$ cat config.mk
export PLATFORM = asap7
export DESIGN_NAME = load_store_unit
export DESIGN_NICKNAME = d
export VERILOG_FILES = /design/src/rtl/riscv_pkg.sv /design/src/rtl/lsu_align.sv /design/src/rtl/load_store_unit.sv
export SDC_FILE = /design/constraint.sdc
export NUM_CORES = 1
export LEC_CHECK = 0
export BUFFER_PORTS_ARGS = -buffer_cell BUFx4_ASAP7_75t_R
export CAP_MARGIN = 20
export CORE_ASPECT_RATIO = 0.7
export CORE_MARGIN = 1.2
export CORE_UTILIZATION = 55
export CORNER = TC
export CTS_CLUSTER_SIZE = 12
export DETAILED_ROUTE_END_ITERATION = 12
export PLACE_DENSITY_LB_ADDON = 0.2
export SLEW_MARGIN = 15
export SYNTH_ARGS = -nofsm -noshare
export SYNTH_HDL_FRONTEND = slang
export SYNTH_SLANG_ARGS = --single-unit
export TNS_END_PERCENT = 50
$ cat constraint.sdc
# times in ps, capacitances in fF
create_clock -name clk -period 315 [get_ports clk]
set_input_delay 15.75 -clock clk [delete_from_list [all_inputs] [get_ports clk]]
set_output_delay 15.75 -clock clk [all_outputs]
set_load 1 [all_outputs]
$ cat src/rtl/riscv_pkg.sv
// -----------------------------------------------------------------------------
// riscv_pkg
// Shared definitions for the load/store path: RISC-V funct3 encodings for
// memory accesses, the load/store unit state encoding and the request
// legality check.
// -----------------------------------------------------------------------------
package riscv_pkg;

   localparam logic [2:0] F3_B  = 3'b000;
   localparam logic [2:0] F3_H  = 3'b001;
   localparam logic [2:0] F3_W  = 3'b010;
   localparam logic [2:0] F3_BU = 3'b100;
   localparam logic [2:0] F3_HU = 3'b101;

   typedef enum logic [2:0] {
      ST_IDLE   = 3'd0,
      ST_LOAD   = 3'd1,
      ST_RMW_RD = 3'd2,
      ST_STORE  = 3'd3,
      ST_RESP   = 3'd4
   } lsu_state_t;

   // A request is rejected when funct3 is unknown, a store asks for an
   // unsigned width, or the address is not naturally aligned for the width.
   function automatic logic lsu_req_err(input logic       we,
                                        input logic [2:0] f3,
                                        input logic [1:0] off);
      logic err;
      err = 1'b0;
      case (f3)
         F3_B:    err = 1'b0;
         F3_BU:   err = we;
         F3_H:    err = off[0];
         F3_HU:   err = we | off[0];
         F3_W:    err = (off != 2'b00);
         default: err = 1'b1;
      endcase
      return err;
   endfunction

endpackage

$ cat src/rtl/lsu_align.sv
// -----------------------------------------------------------------------------
// lsu_align
// Combinational byte-lane handling for the load/store unit.
//  - Load path: selects the byte/halfword lane addressed by off and applies
//    sign or zero extension according to funct3.
//  - Store path: merges the low-aligned store data into its lane of the word
//    read from memory (full replacement for word stores).
// Lanes are little-endian: lane k = data[8k+7:8k].
// Ports:
//  funct3     in  3       access width / signedness
//  off        in  2       byte offset within the word
//  mem_word   in  DATA_W  word read from memory
//  store_data in  DATA_W  low-aligned store data
//  load_data  out DATA_W  extended load result
//  merged     out DATA_W  word to write back for a store
// -----------------------------------------------------------------------------
module lsu_align
   import riscv_pkg::*;
#(
   parameter int DATA_W = 32
) (
   input  logic [2:0]        funct3,
   input  logic [1:0]        off,
   input  logic [DATA_W-1:0] mem_word,
   input  logic [DATA_W-1:0] store_data,
   output logic [DATA_W-1:0] load_data,
   output logic [DATA_W-1:0] merged
);

   logic [7:0]  byte_s;
   logic [15:0] half_s;

   // Lane select for loads; halfwords are only legal at offsets 0 and 2.
   always_comb begin
      byte_s = mem_word[{off, 3'b000} +: 8];
      if (off[1]) begin
         half_s = mem_word[31:16];
      end else begin
         half_s = mem_word[15:0];
      end
   end

   // Extension of the selected lane for the load result.
   always_comb begin
      case (funct3)
         F3_B:    load_data = {{24{byte_s[7]}}, byte_s};
         F3_BU:   load_data = {24'h000000, byte_s};
         F3_H:    load_data = {{16{half_s[15]}}, half_s};
         F3_HU:   load_data = {16'h0000, half_s};
         F3_W:    load_data = mem_word;
         default: load_data = 32'h0000_0000;
      endcase
   end

   // Insert the store data into its lane, keeping the other bytes intact.
   always_comb begin
      merged = mem_word;
      case (funct3)
         F3_B: merged[{off, 3'b000} +: 8] = store_data[7:0];
         F3_H: begin
            if (off[1]) begin
               merged[31:16] = store_data[15:0];
            end else begin
               merged[15:0] = store_data[15:0];
            end
         end
         F3_W:    merged = store_data;
         default: merged = mem_word;
      endcase
   end

endmodule

$ cat src/rtl/load_store_unit.sv
// -----------------------------------------------------------------------------
// load_store_unit
// Memory initiator for the execute stage. Accepts one load/store request at a
// time, drives a word-wide memory (combinational read, write on next posedge),
// performs read-modify-write for byte/halfword stores and returns the extended
// load data or an error on a valid/ready response channel.
// Ports:
//  clk, rst_n                 clock, asynchronous active-low reset
//  req_valid_i / req_ready_o  request handshake (ready only when idle)
//  req_we_i, req_funct3_i     store flag, RISC-V access width encoding
//  req_addr_i, req_wdata_i    byte address, low-aligned store data
//  resp_valid_o/resp_ready_i  response handshake
//  resp_rdata_o, resp_err_o   load result (0 for stores/errors), error flag
//  MemRead, MemWrite          memory enables (never both high)
//  addr_o, write_data_o       word address (low bits zero), write word
//  read_data_i                memory read data
// -----------------------------------------------------------------------------
module load_store_unit
   import riscv_pkg::*;
#(
   parameter int ADDR_W = 32,
   parameter int DATA_W = 32
) (
   input  logic              clk,
   input  logic              rst_n,
   input  logic              req_valid_i,
   output logic              req_ready_o,
   input  logic              req_we_i,
   input  logic [2:0]        req_funct3_i,
   input  logic [ADDR_W-1:0] req_addr_i,
   input  logic [DATA_W-1:0] req_wdata_i,
   output logic              resp_valid_o,
   input  logic              resp_ready_i,
   output logic [DATA_W-1:0] resp_rdata_o,
   output logic              resp_err_o,
   output logic              MemRead,
   output logic              MemWrite,
   output logic [ADDR_W-1:0] addr_o,
   output logic [DATA_W-1:0] write_data_o,
   input  logic [DATA_W-1:0] read_data_i
);

   generate
      if (DATA_W != 32) begin : g_bad_data_w
         $error("load_store_unit: DATA_W must be 32");
      end
   endgenerate

   lsu_state_t        state_r;
   logic [2:0]        funct3_r;
   logic [1:0]        off_r;
   logic [DATA_W-1:0] wdata_r;
   logic [ADDR_W-3:0] bus_addr_r;
   logic [DATA_W-1:0] write_data_r;
   logic [DATA_W-1:0] resp_rdata_r;
   logic              resp_err_r;
   logic              req_err_s;
   logic [DATA_W-1:0] load_data_s;
   logic [DATA_W-1:0] merged_s;

   assign req_err_s = lsu_req_err(req_we_i, req_funct3_i, req_addr_i[1:0]);

   lsu_align #(.DATA_W(DATA_W)) u_align (
      .funct3     (funct3_r),
      .off        (off_r),
      .mem_word   (read_data_i),
      .store_data (wdata_r),
      .load_data  (load_data_s),
      .merged     (merged_s)
   );

   // Request/response FSM. The bus address is only updated by requests that
   // will touch memory, so errored requests leave addr_o unchanged.
   always_ff @(posedge clk or negedge rst_n) begin
      if (!rst_n) begin
         state_r      <= ST_IDLE;
         funct3_r     <= 3'b000;
         off_r        <= 2'b00;
         wdata_r      <= '0;
         bus_addr_r   <= '0;
         write_data_r <= '0;
         resp_rdata_r <= '0;
         resp_err_r   <= 1'b0;
      end else begin
         case (state_r)
            ST_IDLE: begin
               if (req_valid_i) begin
                  funct3_r     <= req_funct3_i;
                  off_r        <= req_addr_i[1:0];
                  wdata_r      <= req_wdata_i;
                  resp_rdata_r <= '0;
                  resp_err_r   <= req_err_s;
                  if (req_err_s) begin
                     state_r <= ST_RESP;
                  end else begin
                     bus_addr_r <= req_addr_i[ADDR_W-1:2];
                     if (!req_we_i) begin
                        state_r <= ST_LOAD;
                     end else if (req_funct3_i == F3_W) begin
                        write_data_r <= req_wdata_i;
                        state_r      <= ST_STORE;
                     end else begin
                        state_r <= ST_RMW_RD;
                     end
                  end
               end else begin
                  state_r <= ST_IDLE;
               end
            end
            ST_LOAD: begin
               resp_rdata_r <= load_data_s;
               state_r      <= ST_RESP;
            end
            ST_RMW_RD: begin
               write_data_r <= merged_s;
               state_r      <= ST_STORE;
            end
            ST_STORE: begin
               state_r <= ST_RESP;
            end
            ST_RESP: begin
               if (resp_ready_i) begin
                  state_r <= ST_IDLE;
               end else begin
                  state_r <= ST_RESP;
               end
            end
            default: begin
               state_r <= ST_IDLE;
            end
         endcase
      end
   end

   // Handshake and memory enables are a pure decode of the state register so
   // an asynchronous reset removes MemWrite immediately.
   assign req_ready_o  = (state_r == ST_IDLE);
   assign resp_valid_o = (state_r == ST_RESP);
   assign MemRead      = (state_r == ST_LOAD) || (state_r == ST_RMW_RD);
   assign MemWrite     = (state_r == ST_STORE);
   assign addr_o       = {bus_addr_r, 2'b00};
   assign write_data_o = write_data_r;
   assign resp_rdata_o = resp_rdata_r;
   assign resp_err_o   = resp_err_r;

endmodule

======== Yosys cells after proc, flatten, opt, wreduce, memory -nomap -nowiden ========
Cells that the tools add are included.
W data, S select, Z words.
storage, ports and cells
  flip-flop bits (word level) ............. 135
  bits of input ports ..................... 104
  output and inout bits ................... 101
  logic and storage cells ................. 62
operators by class
  $add $sub $neg .......................... 1
  equal/unequal tests ..................... 16
  shift operators ......................... 3
  mux-type cells .......................... 20
  bitwise logic cells ..................... 2
  reductions and logical operators ........ 12
operator list
  cell                      number
  $mux W32                  5
  $pmux W32 S5              1
  $pmux W32 S2              2
  $pmux W32 S3              1
  $mux W16                  3
  $bwmux W32                1
  $shift A8 B7 Y32 const A  1
  $shiftx A32 B6 Y8         1
  $shiftx A8 B7 Y32         1
  $eq A3 B3 Y1 const B      5
  $eq A3 B2 Y1 const B      4
  $pmux W3 S4               1
  $eq A3 B1 Y1 const B      3
  $logic_not A3 Y1          3
  $mux W3                   3
  $neg A5 Y7                1
  $reduce_bool A2 Y1        3
  $pmux W1 S5               1
  $reduce_and A5 Y1         1
  $ne A2 B1 Y1 const B      2
  $ne A2 B2 Y1 const B      2
  $reduce_and A2 Y1         2
  $reduce_and A3 Y1         1
  $mux W2                   1
  5 further kinds           5

======== Depth between registers and ports, before layout ========
Gate-level depths: netlist (run 1).
  depth after elaboration ................. 6
  depth in mapped cells ................... 7
  mapped depth without buffers ............ 5

======== Modules after synthesis ========
From an unflattened synthesis (run 1), not the netlist that was laid out.
second synthesis, totals
  cells, all modules ...................... 781
  area total of the unflattened synthesis .. 108.854 sq um
by module, submodules not included
  module           instances  cells each  area each (sq um)  sequential area each (sq um)
  load_store_unit  1          638         91.985             51.176
  lsu_align        1          143         16.869             0.000

======== Least setup slack after synthesis (run 1) ========
No wires, ideal clock.
  kind .................................... reg-to-reg
  start ................................... reg state_r[2]
  end ..................................... reg write_data_r[10] (netlist: write_data_o[10])
  setup time .............................. 22.2 ps
  data arrival time ....................... 245.9 ps
  data required time ...................... 292.8 ps
  setup slack ............................. 47.0 ps
  cell stages (with the launch flop) ...... 7
  buffers on the path ..................... 2
  period minus slack after synthesis ...... 268.0 ps
  cell sequence ........................... DFFASRHQNx1 AND3x1 BUFx3 AND5x1 OR2x2 BUFx2 AO32x1
on the way
  longest elaborated chain between the ends .. 3
  elaborated cells on any way between the ends .. 9
  those cells by class .................... eq/ne (5); mux (1); reduce/logical (3)
ends and longest elaborated chain
  item                                                         line                    source
  start, declared                                              load_store_unit.sv:49   lsu_state_t state_r;
  start signal, assigned                                       load_store_unit.sv:76   state_r <= ST_IDLE;
  start signal, assigned                                       load_store_unit.sv:94   state_r <= ST_RESP;
  start signal, assigned                                       load_store_unit.sv:98   state_r <= ST_LOAD;
  $logic_not A3 Y1 *                                           n/a
  net req_ready_o                                              load_store_unit.sv:27   output logic req_ready_o,
  $ne A2 B1 Y1 (no source line), or another cell as far along  n/a
  $reduce_and A5 Y1 (no source line)                           n/a
  end signal, assigned                                         load_store_unit.sv:100  write_data_r <= req_wdata_i;
  end signal, assigned                                         load_store_unit.sv:115  write_data_r <= merged_s;
  end, declared                                                load_store_unit.sv:54   logic [DATA_W-1:0] write_data_r;
Mark *: on every way through the listed nets, which the timed path passes. The rest lies on a longest branch.
A chain may end at the register's enable or synchronous reset.

======== Final worst setup path (run 1) ========
  start ................................... reg state_r[1]
  end ..................................... out MemRead
on the way
  longest elaborated chain between the ends .. 2
  elaborated cells on any way between the ends .. 3
  those cells by class .................... eq/ne (2); reduce/logical (1)
ends and longest elaborated chain
  item                                                 line                    source
  $eq A3 B1 Y1 / $eq A3 B2 Y1 (equally long branches)  load_store_unit.sv:139  assign MemRead = (state_r == ST_LOAD) || (state_r == ST_RMW_RD);
  $logic_or A1 B1 Y1 *                                 load_store_unit.sv:139
  end, declared                                        load_store_unit.sv:36   output logic MemRead,
Mark *: on every way between the ends. The rest lies on a longest branch, timed or not.

==> flow_summary.rst, run 1 <==
.. list-table::
   :header-rows: 1

   * - Metric
     - Value
   * - Slowest CP cell
     - DFFASRHQNx1
   * - Library cells used by synthesis
     - 32
   * - Sequential element share of the synthesized area
     - 47.0%
   * - Fin worst setup slack
     - 7.33 ps
   * - Capturing element type of the critical path
     - primary output
   * - Pin count of the biggest net entering global routing
     - 52
   * - Total power density per cell area
     - 19800 nW/µm²
   * - Worst slew margin
     - 22.4%
   * - Classification of the worst-slack hold path
     - input pin to flip-flop
   * - Clock sinks
     - 135
   * - Number of global-route vias before repair
     - 9508
   * - Overall die height
     - 14.2 µm
   * - WL final
     - 3.48 mm
   * - Element type at the critical path start
     - flip-flop
   * - Clock transition at the registers of the reported paths
     - 16 ps
   * - Depth of the worst register-to-register path
     - 7
   * - GRT overflow
     - 0
   * - Area growth from synthesis to layout
     - 47.2%
   * - Top cell type's share of synthesized area
     - 47.0%
   * - Leak pwr
     - 124 nW
   * - CP Cell Sequence
     - BUFx3 -> NAND2x2 -> NOR2x1 -> BUFx6f -> OR2x2 -> BUFx4
   * - Total Die Area
     - 272 µm²
   * - Max rail drop VDD
     - 8.34 mV
   * - Final Hold Viols
     - 0
   * - Insertion delay of the later-clocked pin in the worst-skew pair
     - 85 ps
   * - Yosys reg bits
     - 135
   * - Drt first-iter violations
     - 434
   * - Placeable core region
     - 194 µm²
   * - Final critical path time including I/O delays and setup
     - 308 ps
   * - Cell count after synthesis
     - 772
   * - Total CTS buffers
     - 17
   * - Count of cell instances traversed by the critical path
     - 6
   * - # port buffers
     - 202
   * - Critical path peak fanout
     - 6
   * - Status
     - complete, no violations
   * - Horiz. Die Dim
     - 19.2 µm
   * - Top library cells by usage in the layout, fill and taps aside
     - BUFx2 (245), BUFx4 (203), DFFASRHQNx1 (135), TIEHIx1 (135), INVx1 (127)
   * - Arrival time of data at the critical path endpoint
     - 292 ps
   * - Largest stage delay on the critical path
     - 68 ps
   * - Iteration count of the initial detailed-routing pass
     - 6
   * - Worst path top cell family by delay
     - buffers and inverters
   * - Final weighted congestion of routability-driven global placement
     - 0.617
   * - CTS H-tree lvls
     - 4
   * - Hold Path Stages
     - 4
   * - Netlist Area Pre-Place
     - 109 µm²
   * - Top achievable clock speed
     - 3.25 GHz
   * - Total global-route track usage
     - 15.2%
   * - Setup Skew
     - 6.04 ps
   * - Post-DR vias/cell
     - 7.40
   * - Clock tree root driver cell
     - BUFx4
   * - Top post-synthesis cells by area
     - DFFASRHQNx1 (47%), AO21x1 (8.1%), INVx1 (5.1%)
   * - Required arrival time at the worst endpoint
     - 299 ps
   * - Number of buffers on the longest clock path
     - 2
   * - Cell taking the most area after synthesis
     - DFFASRHQNx1
   * - Mean instance size in the synthesized netlist
     - 0.141 µm²
   * - # diodes
     - 0
   * - Post-route standard cell area excluding fillers
     - 160 µm²
   * - Number of buffers and inverters on the critical path
     - 3
   * - Final count of pins violating max slew
     - 0
   * - Area of placed instances
     - 136 µm²
   * - DP Wirelength
     - 2.35 mm
   * - Async set-reset flop share out of synthesis
     - 100%
   * - Number of antenna-violating nets in the routed design
     - 0
   * - Post-layout net count
     - 1453
   * - Finish-stage setup viols
     - 0
   * - Leading cell type in the layout, fill and taps excluded
     - BUFx2
   * - Type of the setup path with the least slack
     - flip-flop to primary output
   * - Detail-routed net length per standard cell
     - 2.41 µm
   * - DR DRC count
     - 0
   * - Fraction of layout cells with a size suffix above 1
     - 46.8%
   * - I/O Pins
     - 205
   * - Setup repair after global routing missed its margin
     - yes
   * - Vias
     - 10700
   * - Post-route setup TNS
     - 0 ps
   * - Actual slew at the worst max-slew pin
     - 248 ps
   * - Placement row count
     - 43
   * - TritonCTS clock tree
     - done
   * - Final clock period utilization by the worst path
     - 97.7%
   * - Effective utilization at floorplan
     - 56.1%
   * - Worst slack at placement
     - 20.1 ps
   * - Dominant synthesized flop cell
     - DFFASRHQNx1
   * - Global-route wire length before repair
     - 5.14 mm
   * - Syn. warnings
     - 1
   * - Number of max-capacitance violations reported
     - 0
==> report_power, final <==
part           total, mW  leakage (nW)  internal (mW)  switching, mW
clock              0.520          7.49          0.291          0.229
sequential         0.942          22.0          0.794          0.148
combinational       1.72          94.2          0.911          0.806
==> cell families (layout without fill, tap and decap cells) <==
logic type | Yosys count | count (layout) | synth area share (%)
other cells | 2 | 137 | 0.0803
buf+inv | 192 | 647 | 9.72
flops | 135 | 135 | 47.0
compound gates | 289 | 289 | 30.6
simple gates | 154 | 154 | 12.7
==> worst paths after layout <==
path,startpoint,to,slack [ps]
max,state_r[1],MemRead,7
min,read_data_i[14],resp_rdata_o[14],2
max reg2reg,state_r[2],wdata_r[0],8
min reg2reg,write_data_o[3],write_data_o[3],68
max in group asynchronous,rst_n,bus_addr_r[15],199
min in group asynchronous,rst_n,resp_rdata_o[30],4
==> sequential cells by signal, summed over array words and instances, names as in the netlist <==
signal,flops
wdata_r,32
funct3_r,3
resp_rdata_o,32
bus_addr_r,30
state_r,3
off_r,2
write_data_o,32
resp_err_o,1
==> per-layer routing <==
layer	vias to the layer above	global-route usage (%)	wire (µm)	share of wire (%)
M1	3738	-	-	-
M2	5438	35.4	1020	29
M3	1372	28.5	1580	45
M4	171	7.06	731	21
M5	2	3.97	153	4.4
M6	0	0	0	0
M7	-	0	0	0
==> cell usage after synthesis, types with 11 or more instances <==
cell type    instances
DFFASRHQNx1        135
INVx1              127
AO21x1             101
BUFx2               47
NOR2x1              47
OA21x2              47
AO32x1              39
AND3x1              35
AO221x1             34
AND2x2              32
AO22x1              18
BUFx3               13
OA211x2             11
OR3x1               11
==> worst reg2reg max path, delay by kind of cell (launching register included) <==
kind,cells,stage delay (ps)
AO/OA/AOI/OAI,1,26
flip-flops,1,66
buffers and inverters,3,84
AND/OR/NAND/NOR,3,125
==> per-stage QoR <==
stage | total power, mW | util [%] | std cells | hold WS [ps]
finish | 3.18 | 82.5 | 1448 | 2.49
global route | 3.26 | 82.5 | 1448 | 0.407
CTS | 3.12 | 81.6 | 1428 | 0.151
detailed placement | 2.47 | 70.1 | 1162 | 43.2
global placement | 2.45 | 70.1 | 1162 | 43.2
floorplan | 1.99 | - | 907 | -5.41
==> timing repair <==
| action | in CTS | in global routing |
|---|---|---|
| gates resized for setup | 5 | 4 |
| cloned | 0 | 1 |
| setup endpoints to repair | 1 | 16 |
| setup buffers | 3 | 6 |
| hold buffers | 231 | 13 |
| endpoints found under the hold margin | 185 | 11 |
==> cell type report <==
type	count	area, µm²
flip-flops and latches	135	51.2
multi-input cells	443	47.2
repair buffers	485	42.5
fillers	808	34.0
tie cells	137	5.99
inverters	130	5.73
clock buffers	21	4.16
well taps	86	2.51
clock inverters	11	1.06
Note: power is estimated with default switching activity, not from simulation.
==> run 2, diff against run 1 <==
--- a/config.mk
+++ b/config.mk
@@ -9,11 +9,12 @@
 export CAP_MARGIN = 20
 export CORE_ASPECT_RATIO = 0.7
 export CORE_MARGIN = 1.2
-export CORE_UTILIZATION = 55
+export CORE_UTILIZATION = 28
 export CORNER = TC
 export CTS_CLUSTER_SIZE = 12
 export DETAILED_ROUTE_END_ITERATION = 12
 export PLACE_DENSITY_LB_ADDON = 0.2
+export RECOVER_POWER = 25
 export SLEW_MARGIN = 15
 export SYNTH_ARGS = -nofsm -noshare
 export SYNTH_HDL_FRONTEND = slang
==> run 2 against run 1 <==
Compared with the run above: the flow now finishes with violations (slew limit); worst hold slack worse by 1.0 ps; power up 3.2%; design area down 0.26%; global-route usage fell by 6.0 points; fmax rose by 0.13%; utilization decreased by 40 points; non-clock buffer count is 43 lower; largest cell class unchanged.
==> flow_summary.rst, run 2 (synthesis gave the netlist of run 1 again) <==
.. list-table::
   :header-rows: 1

   * - Metric
     - Value
   * - Pin count of the biggest net entering global routing
     - 85
   * - Placement row count
     - 60
   * - Total power density per cell area
     - 20500 nW/µm²
   * - Number of post-CTS setup repair buffers
     - 0
   * - Global-route wire length before repair
     - 5.51 mm
   * - CP Cell Sequence
     - INVx2 -> AO211x2 -> OA21x2 -> OA211x2 -> AO221x1
   * - Vias
     - 10300
   * - FILL cells
     - 1993
   * - Critical path peak fanout
     - 16
   * - Fraction of M4 tracks used by global routing
     - 3.15%
   * - Max rail drop VDD
     - 5.42 mV
   * - Fin worst setup slack
     - 7.74 ps
   * - Largest stage delay on the critical path
     - 93 ps
   * - Busiest layer in global routing
     - M2
   * - Grt M3 use
     - 15.6%
   * - GRT overflow
     - 0
   * - Post-DR vias/cell
     - 7.15
   * - Overall power consumption
     - 3.28 mW
   * - Iteration count of the initial detailed-routing pass
     - 4
   * - Worst slew margin
     - -49.4%
   * - Element type at the critical path start
     - flip-flop
   * - Finish-stage setup viols
     - 0
   * - Top achievable clock speed
     - 3.25 GHz
   * - TritonCTS clock tree
     - done
   * - Classification of the worst-slack hold path
     - input pin to flip-flop
   * - DP Wirelength
     - 2.75 mm
   * - Leak pwr
     - 123 nW
   * - DR DRC count
     - 0
   * - CTS H-tree lvls
     - 4
   * - Status
     - finished with violations
   * - Clock transition at the registers of the reported paths
     - 13 ps
   * - Slowest CP cell
     - DFFASRHQNx1
   * - Drt first-iter violations
     - 294
   * - Capturing element type of the critical path
     - flip-flop
   * - Top library cells by usage in the layout, fill and taps aside
     - BUFx2 (209), BUFx4 (202), DFFASRHQNx1 (135), TIEHIx1 (135), INVx1 (127)
   * - Insertion delay of the later-clocked pin in the worst-skew pair
     - 81 ps
   * - Type of the setup path with the least slack
     - flip-flop to flip-flop
   * - Placeable core region
     - 381 µm²
   * - Number of buffers on the longest clock path
     - 2
   * - Actual slew at the worst max-slew pin
     - 478 ps
   * - Effective utilization at floorplan
     - 28.6%
   * - Leading cell type in the layout, fill and taps excluded
     - BUFx2
   * - Violated checks
     - slew limit
   * - Final weighted congestion of routability-driven global placement
     - 0.577
   * - Setup Skew
     - 7.01 ps
   * - Final critical path time including I/O delays and setup
     - 307 ps
   * - Clock tree root driver cell
     - BUFx8
   * - Total CTS buffers
     - 17
   * - Worst slack at placement
     - 13.1 ps
   * - Number of antenna-violating nets in the routed design
     - 0
   * - Depth of the worst register-to-register path
     - 5
   * - I/O Pins
     - 205
   * - Area growth from synthesis to layout
     - 46.8%
   * - Routing usage on M2
     - 23.7%
   * - Setup repair after global routing missed its margin
     - no
   * - Clock sinks
     - 135
   * - Final Hold Viols
     - 0
   * - Required arrival time at the worst endpoint
     - 373 ps
   * - Final count of pins violating max slew
     - 85
   * - Number of max-capacitance violations reported
     - 0
   * - # port buffers
     - 202
   * - Detail-routed net length per standard cell
     - 2.64 µm
   * - Overall die height
     - 18.9 µm
   * - WL final
     - 3.80 mm
   * - # diodes
     - 0
   * - Hold Path Stages
     - 4
   * - Post-route setup TNS
     - 0 ps
   * - Horiz. Die Dim
     - 26.0 µm
   * - Final clock period utilization by the worst path
     - 97.5%
   * - Fraction of layout cells with a size suffix above 1
     - 45.0%
   * - Arrival time of data at the critical path endpoint
     - 366 ps
   * - Post-layout net count
     - 1410
   * - Total Die Area
     - 491 µm²
   * - Number of global-route vias before repair
     - 9084
   * - Total global-route track usage
     - 9.18%
-- run 2: cell types whose count changed in the layout (fill, tap and decap cells not counted), sizes merged --
cell,previous run,this run
BUF,506,465
INV,141,139
-- run 2: path summary, 6_finish.rpt --
check	start	endpoint	slack (ps)
setup reg to reg	off_r[0]	resp_rdata_o[21]	8
hold reg to reg	write_data_o[3]	write_data_o[3]	68
min in group asynchronous	rst_n	write_data_o[24]	20
max in group asynchronous	rst_n	resp_rdata_o[11]	110
hold / removal	req_wdata_i[26]	wdata_r[26]	1
setup / recovery	off_r[0]	resp_rdata_o[21]	8
-- run 2: critical path: cells and delay by family, from the launching register on --
family                 cells  cell delay (ps)
AO/OA/AOI/OAI              4              144
flip-flops                 1               93
buffers and inverters      1               43
-- run 2: final cells by class --
class	count	area (µm²)	area share, %
Tie cell	137	5.99	3.75
Sequential cell	135	51.2	32.0
Clock inverter	9	0.744	0.465
Tap cell	120	3.50	2.19
Inverter	130	5.73	3.58
Timing Repair Buffer	442	39.1	24.5
Clock buffer	23	6.44	4.03
Multi-Input combinational cell	443	47.2	29.5
-- run 2: layer usage --
| layer | up-vias | wire, µm |
|---|---|---|
| M5 | 2 | 181 |
| M6 | 0 | 0 |
| M1 | 3652 | - |
| M4 | 177 | 386 |
| M2 | 5683 | 1620 |
| M3 | 777 | 1600 |
| M7 | - | 0 |
-- run 2: where the power goes --
part	leakage, nW	switching, mW	internal (mW)	total [mW]
sequential	22.0	0.126	0.796	0.922
combinational	90.2	0.805	0.863	1.67
clock	10.9	0.251	0.441	0.692
-- run 2: repair_timing --
| item | CTS | global route |
|---|---|---|
| endpoints found under the setup margin | 1 | 1 |
| hold buffers | 207 | 0 |
| gates resized for setup | 2 | 1 |
| hold endpoints to repair | 168 | 0 |
-- run 2: through the flow --
stage	utilization, %	hold WS (ps)	area (µm²)	cells
4_1_cts	42.0	0.0459	160	1439
2_1_floorplan	-	-5.41	115	907
3_5_place_dp	36.2	29.3	138	1200
5_1_grt	42.0	0.400	160	1439
6_report	42.0	1.47	160	1439
3_3_place_gp	36.2	30.2	138	1200
==> run 3, diff against run 2 <==
--- a/config.mk
+++ b/config.mk
@@ -8,7 +8,6 @@
 export BUFFER_PORTS_ARGS = -buffer_cell BUFx4_ASAP7_75t_R
 export CAP_MARGIN = 20
 export CORE_ASPECT_RATIO = 0.7
-export CORE_MARGIN = 1.2
 export CORE_UTILIZATION = 28
 export CORNER = TC
 export CTS_CLUSTER_SIZE = 12
==> run 3 against run 2 <==
Compared with the run above: the run now ends clean; power increased by 0.18%; die area is 3.6% lower; utilization increased by 0.26 points; global-route usage up 0.19 points; combinational power about the same; critical path depth is 1 lower; clock-buffer cell count fell by 4; clock power fell by 3.9%.
==> flow_summary.rst, run 3 (synthesis gave the netlist of run 1 again) <==
.. list-table::
   :header-rows: 1

   * - Metric
     - Value
   * - Status
     - complete, no violations
   * - Area growth from synthesis to layout
     - 48.0%
   * - Required arrival time at the worst endpoint
     - 299 ps
   * - Total CTS buffers
     - 17
   * - Element type at the critical path start
     - flip-flop
   * - Max rail drop VDD
     - 4.70 mV
   * - Actual slew at the worst max-slew pin
     - 203 ps
   * - Iteration count of the initial detailed-routing pass
     - 4
   * - Clock transition at the registers of the reported paths
     - 15 ps
   * - # diodes
     - 0
   * - Final clock period utilization by the worst path
     - 97.4%
   * - Final critical path time including I/O delays and setup
     - 307 ps
   * - Drt first-iter violations
     - 266
   * - Total global-route track usage
     - 9.37%
   * - Pin count of the biggest net entering global routing
     - 76
   * - Number of global-route vias before repair
     - 9037
   * - Storage element area
     - 51.2 µm²
   * - Final weighted congestion of routability-driven global placement
     - 0.597
   * - CTS H-tree lvls
     - 4
   * - Worst slew margin
     - 36.7%
   * - Number of buffers on the longest clock path
     - 2
   * - Final Hold Viols
     - 0
   * - Type of the setup path with the least slack
     - flip-flop to primary output
   * - Post-DR vias/cell
     - 7.08
   * - Overall die height
     - 18.5 µm
   * - Finish-stage setup viols
     - 0
   * - Final instance count without filler cells
     - 1456
   * - WL final
     - 3.71 mm
   * - Critical path peak fanout
     - 9
   * - FILL cells
     - 2020
   * - Placeable core region
     - 381 µm²
   * - M4 Routed Length
     - 412 µm
   * - Worst R2R Setup Slack
     - 17 ps
   * - Clock sinks
     - 135
   * - Final count of pins violating max slew
     - 0
   * - DP Wirelength
     - 2.68 mm
   * - I/O Pins
     - 205
   * - Clock tree root driver cell
     - BUFx8
   * - Number of post-CTS setup repair buffers
     - 0
   * - Total Die Area
     - 473 µm²
   * - Total power density per cell area
     - 20400 nW/µm²
   * - Setup repair after global routing missed its margin
     - yes
   * - Arrival time of data at the critical path endpoint
     - 291 ps
   * - Leak pwr
     - 125 nW
   * - Routed wire length on M3
     - 1.56 mm
   * - Setup Skew
     - 6.85 ps
   * - Insertion delay of the later-clocked pin in the worst-skew pair
     - 80 ps
   * - Number of antenna-violating nets in the routed design
     - 0
   * - Global-route wire length before repair
     - 5.34 mm
   * - Detail-routed net length per standard cell
     - 2.55 µm
   * - Top achievable clock speed
     - 3.26 GHz
   * - Effective utilization at floorplan
     - 28.6%
   * - Overall power consumption
     - 3.29 mW
   * - M2 wire length
     - 1.56 mm
   * - TritonCTS clock tree
     - done
   * - Post-layout utilization of the core
     - 42.3%
   * - Horiz. Die Dim
     - 25.6 µm
   * - Number of max-capacitance violations reported
     - 0
   * - Cell Count Post-Placement
     - 1201
   * - Post-layout net count
     - 1427
   * - Placement row count
     - 60
   * - # port buffers
     - 202
   * - Leading cell type in the layout, fill and taps excluded
     - BUFx2
   * - Multi-input combinational cell area
     - 47.2 µm²
   * - GRT overflow
     - 0
   * - DR DRC count
     - 0
   * - Capturing element type of the critical path
     - primary output
   * - Vias
     - 10300
   * - Top library cells by usage in the layout, fill and taps aside
     - BUFx2 (227), BUFx4 (201), DFFASRHQNx1 (135), TIEHIx1 (135), INVx1 (127)
   * - Fraction of layout cells with a size suffix above 1
     - 46.0%
   * - Classification of the worst-slack hold path
     - input pin to flip-flop
==> run 3: cell type report <==
cell class / count / share of cell area (%)
clock inverters: 13 / 0.732
well taps: 120 / 2.17
flip-flops and latches: 135 / 31.7
inverters: 130 / 3.55
repair buffers: 459 / 25.3
clock buffers: 19 / 3.53
tie cells: 137 / 3.72
multi-input cells: 443 / 29.3
==> run 3: final timing paths <==
path / startpoint / end / cells past startpoint
min in group asynchronous: rst_n / bus_addr_r[16] / 5
max in group asynchronous: rst_n / write_data_o[16] / 5
worst min-delay path: req_wdata_i[0] / wdata_r[0] / 4
worst max-delay path: state_r[2] / MemRead / 4
worst max register to register: off_r[0] / resp_rdata_o[27] / 5
worst min register to register: write_data_o[1] / write_data_o[1] / 2
==> run 3: per-stage QoR <==
| step | setup slack (ps) | TNS [ps] | area (µm²) | hold WS [ps] |
|---|---|---|---|---|
| after floorplan | 47.0 | 0 | 115 | -5.41 |
| after global placement | 27.7 | 0 | 138 | 41.4 |
| after detailed placement | 25.7 | 0 | 138 | 43.2 |
| after CTS | 3.35 | 0 | 161 | 0.257 |
| after global routing | -4.27 | -4.27 | 161 | 0.260 |
| final | 8.05 | 0 | 161 | 4.48 |
==> run 3: worst max-delay path: stages (launching register included) <==
cell         delay (ps)
DFFASRHQNx1          78
AND3x2               52
BUFx3                32
OR2x2                24
BUFx4                23
==> run 3: layer usage <==
metal,GRT usage (%),vias up,part of all wire [%]
M6,0,0,0
M1,-,3686,-
M2,24.0,5716,42
M3,15.9,755,42
M4,3.53,157,11
M7,0,-,0
M5,3.21,0,4.9
==> run 3: where the power goes <==
group          internal, mW  leakage (nW)  switching, mW
Clock                 0.402          10.4          0.263
Sequential            0.795          22.0          0.131
Combinational         0.891          92.6          0.804
==> run 3: repair_timing <==
item / in CTS / in global routing
hold buffers: 217 / 6
gates resized for setup: 1 / 3
hold endpoints to repair: 176 / 6
setup endpoints to repair: 1 / 14
pin swaps: 0 / 0
